`config.mk`:
```
export PLATFORM = ihp-sg13g2
export DESIGN_NAME = sdr_wb_arbiter
export DESIGN_NICKNAME = d
export VERILOG_FILES = /design/src/rtl/sdr_wb_arbiter.sv
export SDC_FILE = /design/constraint.sdc
export NUM_CORES = 1
export LEC_CHECK = 0
export ABC_AREA = 1
export BUFFER_PORTS_ARGS = -buffer_cell sg13g2_buf_2
export CAP_MARGIN = 20
export CORE_ASPECT_RATIO = 1.1
export CORE_MARGIN = 18
export CORE_UTILIZATION = 28
export CTS_CLUSTER_SIZE = 8
export DETAILED_ROUTE_END_ITERATION = 7
export GPL_TIMING_DRIVEN = 0
export PLACE_DENSITY_LB_ADDON = 0.2
export SETUP_SLACK_MARGIN = 0.5
export SLEW_MARGIN = 20
export SYNTH_ARGS = -nofsm -noshare
export SYNTH_HDL_FRONTEND = slang
export SYNTH_SLANG_ARGS = --single-unit
```
`constraint.sdc`:
```
create_clock -name clk -period 0.9 [get_ports clk]
set_input_delay 0.225 -clock clk [delete_from_list [all_inputs] [get_ports clk]]
set_output_delay 0.225 -clock clk [all_outputs]
set_load 0.03 [all_outputs]
```
`src/rtl/sdr_wb_arbiter.sv`:
```
// Two-master Wishbone arbiter in front of an SDRAM controller slave port.
// Ties go to the master not served last; a burst keeps its grant until end-of-burst.
module sdr_wb_arbiter #(
    parameter int adr_size = 24
) (
    input  logic                clk,
    input  logic                rst,
    input  logic [31:0]         m0_dat_i,
    input  logic [adr_size-1:0] m0_adr_i,
    input  logic [3:0]          m0_sel_i,
    input  logic [2:0]          m0_cti_i,
    input  logic [1:0]          m0_bte_i,
    input  logic                m0_we_i,
    input  logic                m0_cyc_i,
    input  logic                m0_stb_i,
    output logic [31:0]         m0_dat_o,
    output logic                m0_ack_o,
    input  logic [31:0]         m1_dat_i,
    input  logic [adr_size-1:0] m1_adr_i,
    input  logic [3:0]          m1_sel_i,
    input  logic [2:0]          m1_cti_i,
    input  logic [1:0]          m1_bte_i,
    input  logic                m1_we_i,
    input  logic                m1_cyc_i,
    input  logic                m1_stb_i,
    output logic [31:0]         m1_dat_o,
    output logic                m1_ack_o,
    output logic [31:0]         s_dat_o,
    output logic [adr_size-1:0] s_adr_o,
    output logic [3:0]          s_sel_o,
    output logic [2:0]          s_cti_o,
    output logic [1:0]          s_bte_o,
    output logic                s_we_o,
    output logic                s_cyc_o,
    output logic                s_stb_o,
    input  logic [31:0]         s_dat_i,
    input  logic                s_ack_i
);

    typedef enum logic [1:0] {
        IDLE = 2'd0,
        GNT0 = 2'd1,
        GNT1 = 2'd2
    } state_e;

    state_e state_q, state_d;
    logic   last_q, last_d;   // 1: m1 was served last

    function automatic logic cycle_done(input logic [2:0] cti);
        return (cti == 3'b000) || (cti == 3'b111);
    endfunction

    // NOTE: state flops use non-blocking assignments so every register samples pre-edge values.
    always_ff @(posedge clk or posedge rst) begin
        if (rst) begin
            state_q <= IDLE;
            last_q  <= 1'b1;
        end else begin
            state_q <= state_d;
            last_q  <= last_d;
        end
    end

    // NOTE: every combinational output gets a default first, so no branch can infer a latch.
    always_comb begin
        state_d = state_q;
        last_d  = last_q;
        case (state_q)
            IDLE: begin
                if (m0_cyc_i && (!m1_cyc_i || last_q)) begin
                    state_d = GNT0;
                    last_d  = 1'b0;
                end else if (m1_cyc_i) begin
                    state_d = GNT1;
                    last_d  = 1'b1;
                end
            end
            GNT0: begin
                if (!m0_cyc_i || (s_ack_i && cycle_done(m0_cti_i))) state_d = IDLE;
            end
            GNT1: begin
                if (!m1_cyc_i || (s_ack_i && cycle_done(m1_cti_i))) state_d = IDLE;
            end
            default: state_d = IDLE;
        endcase
    end

    // Payload follows m0 unless m1 holds the grant; handshakes are gated by the grant.
    always_comb begin
        s_dat_o  = m0_dat_i;
        s_adr_o  = m0_adr_i;
        s_sel_o  = m0_sel_i;
        s_cti_o  = m0_cti_i;
        s_bte_o  = m0_bte_i;
        s_we_o   = m0_we_i;
        s_cyc_o  = 1'b0;
        s_stb_o  = 1'b0;
        m0_ack_o = 1'b0;
        m1_ack_o = 1'b0;
        case (state_q)
            GNT0: begin
                s_cyc_o  = m0_cyc_i;
                s_stb_o  = m0_stb_i;
                m0_ack_o = s_ack_i;
            end
            GNT1: begin
                s_dat_o  = m1_dat_i;
                s_adr_o  = m1_adr_i;
                s_sel_o  = m1_sel_i;
                s_cti_o  = m1_cti_i;
                s_bte_o  = m1_bte_i;
                s_we_o   = m1_we_i;
                s_cyc_o  = m1_cyc_i;
                s_stb_o  = m1_stb_i;
                m1_ack_o = s_ack_i;
            end
            default: ;
        endcase
    end

    assign m0_dat_o = s_dat_i;
    assign m1_dat_o = s_dat_i;

endmodule

```
==> results of run 1 <==
==> Yosys cell counts <==
cell      count  share of area
mux2_2        9          0.079
dfrbpq_1      3          0.064
nand3b_1      1         0.0056
nor2b_2       1         0.0056
o21ai_1       5          0.020
buf_8         8          0.083
buf_1        64           0.20
nand2b_1      1         0.0040
inv_1         7          0.017
nand2_1      10          0.032
mux2_1       56           0.44
nor3_1        3          0.012
or2_1         1         0.0040
nor2_1        2         0.0063
a21oi_1       3          0.012
nand2_2       1         0.0048
inv_4         1         0.0048
==> kinds of logic after synthesis <==
kind of cell,count (synthesis),share of synthesized area
compound gates,8,0.0317
buf+inv,80,0.307
flops,3,0.0643
mux,65,0.523
simple gates,20,0.0738
==> run_results.csv, run 1 <==
group,metric,value,unit
die,fp-row-count,24,
synth,yosysUniqueCellTypes,17,
die,die_w,122,um
synth,synth-seq-cells,3,
run_status,error,"[ERROR FLW-0024] Place density exceeds 1.0 (current PLACE_DENSITY_LB_ADDON =  0.2). Please check if the value of  PLACE_DENSITY_LB_ADDON is between 0 and 0.99.",
place,io_buffers,272,
die,start_util,0.295,
run_status,stop_stage,"3_3_place_gp",
synth,syn_area,2290,um^2
synth,yosysWarnings,1,
synth,syn_inst,176,
die,die_h,131,um
synth,syn_nets,347,
die,ioPinCount,305,
synth,synth_area_per_cell,13.0,um^2
run_status,status,"did not finish",
synth,ys_seq_area_frac,0.0643,
==> inputs of run 2 (changes only) <==
--- a/config.mk
+++ b/config.mk
@@ -8,14 +8,11 @@
 export ABC_AREA = 1
 export BUFFER_PORTS_ARGS = -buffer_cell sg13g2_buf_2
 export CAP_MARGIN = 20
-export CORE_ASPECT_RATIO = 1.1
 export CORE_MARGIN = 18
 export CORE_UTILIZATION = 28
-export CTS_CLUSTER_SIZE = 8
 export DETAILED_ROUTE_END_ITERATION = 7
 export GPL_TIMING_DRIVEN = 0
-export PLACE_DENSITY_LB_ADDON = 0.2
-export SETUP_SLACK_MARGIN = 0.5
+export PLACE_DENSITY_LB_ADDON = 0.15
 export SLEW_MARGIN = 20
 export SYNTH_ARGS = -nofsm -noshare
 export SYNTH_HDL_FRONTEND = slang
==> run_results.csv, run 2 <==
group,metric,value,unit
synth,synth_common_cells,"buf_1, mux2_1, nand2_1",
detailed_routing,dr.first_iter.drc_count,259,
die,ioPinCount,305,
grt,antenna_found_initial,0,
clock_network,clk_latency,0.15,ns
worst_setup_path,worstPathCellList,"inv_4 -> nand2_2 -> buf_8 -> buf_16 -> buf_16 -> mux2_1 -> buf_8",
sta,rsz0062_at_grt,"true",
min_path,hold_end,"last_q",
finish,final_common_cell,"buf_2",
job,maxCapViolations,0,
place,routabilityCongestion,0.576,
detailed_routing,wl_metal3,6610,um
finish,drive_gt1_frac,0.662,
synth,yosys-top-cells-area,"mux2_1, buf_1, buf_8, mux2_2, dfrbpq_1",
synth,ys_seq_area_frac,0.0643,
worst_setup_path,r2r_setup_slack,0.10,ns
detailed_routing,dr.pass1.iters,4,
sta,finalSetupTns,-17.97,ns
worst_setup_path,arrival,0.99,ns
detailed_routing,antenna_left,0,
run_status,failed_checks,"negative setup slack",
clock_network,clkTransAtPathRegs,0.03,ns
detailed_routing,totalWireLength,18800,um
finish,final_cell_area,6130,um^2
detailed_routing,metal4WireLength,1500,um
clock_network,cts_tree,"done",
worst_setup_path,worstSetupPathType,"register to output port",
sta,worst_pin_slew,0.186,ns
synth,syn_inst,176,
die,die_h,126,um
detailed_routing,vias,2440,
sta,worst_slack,-0.311,ns
sta,finalCritPeriodShare,1.35,
worst_setup_path,worstPathRequired,0.67,ns
clock_network,htree_levels,1,
clock_network,cts_buffer_depth,2,
power,peakVddDrop,13500,uV
worst_setup_path,start_kind,"register",
detailed_routing,drt-wirelength-per-cell,40.3,um
run_status,status,"finished with violations",
worst_setup_path,r2r-start,"state_q[0]",
sta,finalClockSkew,0.0000593,ns
detailed_routing,viasPerCell,5.25,
die,fp-row-count,23,
finish,largest_reg_flops,2,
synth,syn_nets,347,
grt,grtUsageTotal,0.137,
synth,synth.most_common_cell,"buf_1",
finish,final_nets,637,
clock_network,numCtsBuffers,3,
synth,synth_top_area_cell,"mux2_1",
die,die_w,126,um
place,dp_hpwl,13500,um
place,io_buffers,272,
sta,fmax,826,MHz
power,cellLeakagePower,0.196,uW
min_path,worstHoldPathCells,2,
synth,synth_area_per_cell,13.0,um^2
synth,yosysWarnings,1,
place,post-place-cells,455,
die,taps,0,
finish,reg_top3,"state_q: 2 flops, last_q: 1 flops",
min_path,hold_start,"last_q",
synth,yosysTopAreaCellShare,0.444,
synth,yosysUniqueCellTypes,17,
worst_setup_path,crit_slowest_cell,"dfrbpq_2",
detailed_routing,metal2Wirelength,10600,um
worst_setup_path,cpPeakStageDelay,0.20,ns
worst_setup_path,crit_path_max_fanout,8,
sta,hold_viol,0,
grt,grt_overflow_total,0,
grt,grt_pass1_vias,2257,
detailed_routing,drc_errors,0,
place,post_dp_cell_area,4830,um^2
detailed_routing,maxUsedRoutingLayer,"Metal5",
min_path,min_path_type,"register to register",
die,die-area,16000,um^2
sta,drv_fanout,0,
synth,synth-seq-cells,3,
synth,ys.flop_type,"dfrbpq_1",
finish,synthToLayoutAreaGrowth,168,%
die,start_util,0.293,
worst_setup_path,reg2reg_to,"state_q[1]",
sta,maxSlewViolCount,0,
grt,grt_pass1_wl,22400,um
finish,final_cell_mix,"buf_2, buf_8, buf_1",
grt,grt_max_degree,9,
sta,finalSetupViolCount,70,
worst_setup_path,r2r.worst_path.cells,8,
clock_network,clkSinkCount,3,
finish,fin_cells,465,
clock_network,cts.hold.buffers_added,0,
clock_network,cts_root_buffer,"buf_4",
finish,regMostFlops,"state_q",
synth,syn_area,2290,um^2
die,coreArea,7800,um^2
power,power.density,1100,nW/um^2
sta,relSlewSlack,0.926,
finish,n_antenna_cell,0,
worst_setup_path,endpoint_kind,"output port",
sta,min_period,1.21,ns
## run 2: repair_timing
action                                  CTS  global route
endpoints found under the setup margin   70            70
setup buffers                             4             3
resized for setup                       145            17
pin swaps                                 2             1
## run 2: cell families after synthesis
kind of cell,after synthesis,synth area share
buf+inv,80,0.307
mux,65,0.523
simple gates,20,0.0738
compound gates,8,0.0317
flops,3,0.0643
## run 2: worst max path at each step
stage | start | endpoint | depth (start not counted)
2_1_floorplan | state_q[0] | s_cti_o[1] | 5
3_3_place_gp | state_q[0] | s_adr_o[14] | 6
3_5_place_dp | state_q[0] | s_adr_o[14] | 7
4_1_cts | state_q[0] | s_dat_o[16] | 7
5_1_grt | state_q[0] | s_dat_o[28] | 7
6_report | state_q[0] | s_dat_o[27] | 7
## run 2: report_power, final
part           total, uW  internal, uW  switching (uW)
Sequential           296           270            25.6
Clock                170           124            45.5
Combinational       6280          3690            2590
Total               6740          4080            2660
## run 2: cell type report
type	instances	area, um^2
timing repair buffer	285	3720
fill	308	1670
multi-input combinational	93	1450
buffer	72	719
sequential	3	151
inverter	8	49.0
clock buffer	3	43.5
clock inverter	1	5.44
## run 2: metal layers
layer | up-vias | global-route usage
Metal1 | 1110 | -
Metal2 | 1166 | 0.385
Metal3 | 162 | 0.176
Metal4 | 2 | 0.0150
Metal5 | - | 0
## run 2: critical path: cells and delay by family (launching register included)
kind,cells,cell delay [ns]
buffers and inverters,5,0.39
flip-flops,1,0.20
multiplexers,1,0.20
AND/OR/NAND/NOR,1,0.03
## run 2: metrics by stage
step	setup slack (ns)	power, uW	util	hold WS [ns]
floorplan	-0.0288	3130	-	0.278
global placement	-0.0879	4340	0.612	0.294
detailed placement	-0.349	4430	0.619	0.296
CTS	-0.275	6230	0.762	0.304
global route	-0.349	6930	0.786	0.319
finish	-0.311	6740	0.786	0.303
Power figures use the tool's default switching activity.
==> inputs of run 3 (changes only) <==
--- a/config.mk
+++ b/config.mk
@@ -10,9 +10,11 @@
 export CAP_MARGIN = 20
 export CORE_MARGIN = 18
 export CORE_UTILIZATION = 28
+export CTS_CLUSTER_SIZE = 6
 export DETAILED_ROUTE_END_ITERATION = 7
 export GPL_TIMING_DRIVEN = 0
 export PLACE_DENSITY_LB_ADDON = 0.15
+export SETUP_SLACK_MARGIN = 0.2
 export SLEW_MARGIN = 20
 export SYNTH_ARGS = -nofsm -noshare
 export SYNTH_HDL_FRONTEND = slang
==> run_results.csv, run 3 (synthesis results as in run 2) <==
group,metric,value,unit
run_status,status,"finished with violations",
run_status,failed_checks,"negative setup slack",
die,start_util,0.293,
grt,grt_overflow_total,0,
die,die_w,126,um
finish,synthToLayoutAreaGrowth,172,%
clock_network,cts_buffer_depth,2,
worst_setup_path,worstPathCellList,"inv_4 -> nand2_2 -> buf_8 -> buf_8 -> buf_8 -> mux2_2 -> buf_8",
sta,min_period,1.19,ns
finish,fin_cells,469,
worst_setup_path,crit_path_max_fanout,8,
worst_setup_path,cpPeakStageDelay,0.20,ns
die,die-area,16000,um^2
grt,grt_pass1_vias,2268,
die,taps,0,
finish,final_common_cell,"buf_2",
power,power_frac_comb,0.930,
sta,fmax,838,MHz
sta,rsz0062_at_grt,"true",
detailed_routing,totalWireLength,17800,um
finish,drive_gt1_frac,0.795,
sta,finalClockSkew,0.00553,ns
sta,maxSlewViolCount,0,
sta,hold_viol,0,
detailed_routing,drc_errors,0,
grt,use_metal4,0.00870,
finish,largest_reg_flops,2,
grt,grt_use_metal3,0.175,
clock_network,clk_latency,0.16,ns
sta,relSlewSlack,0.949,
finish,final_cell_mix,"buf_2, buf_1, mux2_2",
power,peakVddDrop,14000,uV
grt,grtUsageTotal,0.131,
place,dp_hpwl,13500,um
min_path,min_path_type,"input pin to async pin",
finish,regMostFlops,"state_q",
power,p_sw,2600,uW
power,clock_power_share,0.026,
worst_setup_path,endpoint_kind,"output port",
power,p_int,4160,uW
worst_setup_path,arrival,0.97,ns
grt,grt_max_degree,9,
detailed_routing,vias,2466,
sta,drv_fanout,0,
detailed_routing,dr.first_iter.drc_count,190,
place,io_buffers,272,
power,cellLeakagePower,0.190,uW
die,ioPinCount,305,
grt,top_usage_layer,"Metal2",
grt,grt_pass1_wl,21700,um
worst_setup_path,worstPathRequired,0.67,ns
worst_setup_path,cp_common_cell,"buf_8",
power,power.density,1090,nW/um^2
detailed_routing,drt-wirelength-per-cell,37.9,um
die,fp-row-count,23,
grt,antenna_found_initial,0,
sta,finalCritPeriodShare,1.33,
worst_setup_path,worstSetupPathType,"register to output port",
finish,reg_top3,"state_q: 2 flops, last_q: 1 flops",
power,power,6770,uW
sta,worst_slack,-0.293,ns
clock_network,htree_levels,1,
worst_setup_path,crit_slowest_cell,"dfrbpq_2",
clock_network,cts.hold.buffers_added,0,
power,pwr-share-seq,0.044,
die,coreArea,7800,um^2
sta,worst_pin_slew,0.129,ns
finish,final_nets,641,
clock_network,clkSinkCount,3,
grt,grtUsagemetal2,0.364,
place,routabilityCongestion,0.595,
clock_network,cts_tree,"done",
finish,n_antenna_cell,0,
job,maxCapViolations,0,
detailed_routing,dr.pass1.iters,4,
die,die_h,126,um
detailed_routing,antenna_left,0,
finish,final.fill_count,316,
clock_network,clkTransAtPathRegs,0.03,ns
place,post-place-cells,455,
clock_network,numCtsBuffers,3,
clock_network,cts_root_buffer,"buf_4",
sta,holdWs,0.319,ns
sta,finalSetupViolCount,70,
worst_setup_path,start_kind,"register",
detailed_routing,viasPerCell,5.26,
power,p_sw_frac,0.385,
run 3: cell types whose count changed in the layout (fill, tap and decap cells not counted), sizes merged:
| cell | delta |
|---|---|
| buf | +4 |
run 3: worst max-delay path, delay by kind of cell, from the launching register on:
| kind | cells | cell delay, ns |
|---|---|---|
| buf+inv | 5 | 0.38 |
| flops | 1 | 0.20 |
| mux | 1 | 0.19 |
| simple gates | 1 | 0.03 |
run 3: path summary, 6_finish.rpt:
path | from | cells after the start | endpoint | slack, ns
worst max-delay path | state_q[0] | 7 | s_adr_o[19] | -0.29
worst min-delay path | rst | 2 | state_q[0] | 0.32
worst max register to register | state_q[0] | 9 | state_q[1] | 0.05
worst min register to register | last_q | 2 | last_q | 0.33
max in group asynchronous | rst | 2 | last_q | 0.55
min in group clk | last_q | 2 | last_q | 0.33
run 3: area by class of cell:
| cell class | count | area, um^2 | share of cell area |
|---|---|---|---|
| clock buffer | 3 | 43.5 | 0.00700 |
| clock inverter | 1 | 5.44 | 0.000874 |
| inverter | 8 | 49.0 | 0.00787 |
| buffer | 72 | 697 | 0.112 |
| multi-input combinational | 93 | 1580 | 0.253 |
| timing repair buffer | 289 | 3700 | 0.595 |
| sequential | 3 | 151 | 0.0242 |
run 3: metrics by stage:
| stage | worst slack (ns) | cell area (um^2) | TNS (ns) | utilization |
|---|---|---|---|---|
| after floorplan | -0.0288 | 2410 | -0.0505 | - |
| after global placement | -0.0803 | 4880 | -4.61 | 0.626 |
| after detailed placement | -0.333 | 4930 | -17.30 | 0.632 |
| after CTS | -0.277 | 6010 | -17.09 | 0.770 |
| after global routing | -0.327 | 6230 | -20.22 | 0.798 |
| final | -0.293 | 6230 | -18.00 | 0.798 |
run 3: power by group through the flow:
stage / clock network [uW] / registers (uW) / logic [uW]
2_1_floorplan: 0 / 300 / 2970
3_3_place_gp: 0 / 307 / 4170
3_5_place_dp: 0 / 310 / 4260
4_1_cts: 174 / 295 / 5820
5_1_grt: 193 / 300 / 6480
6_report: 178 / 296 / 6290
run 3: layer usage:
layer,share of wire,wire [um]
Metal5,0,0
Metal4,0.057,1010
Metal3,0.38,6750
Metal2,0.56,10000
run 3: timing repair:
| action | CTS | global route |
|---|---|---|
| setup buffers | 3 | 7 |
| gates resized for setup | 143 | 18 |
| setup endpoints to repair | 71 | 73 |
| pin swaps | 2 | 4 |
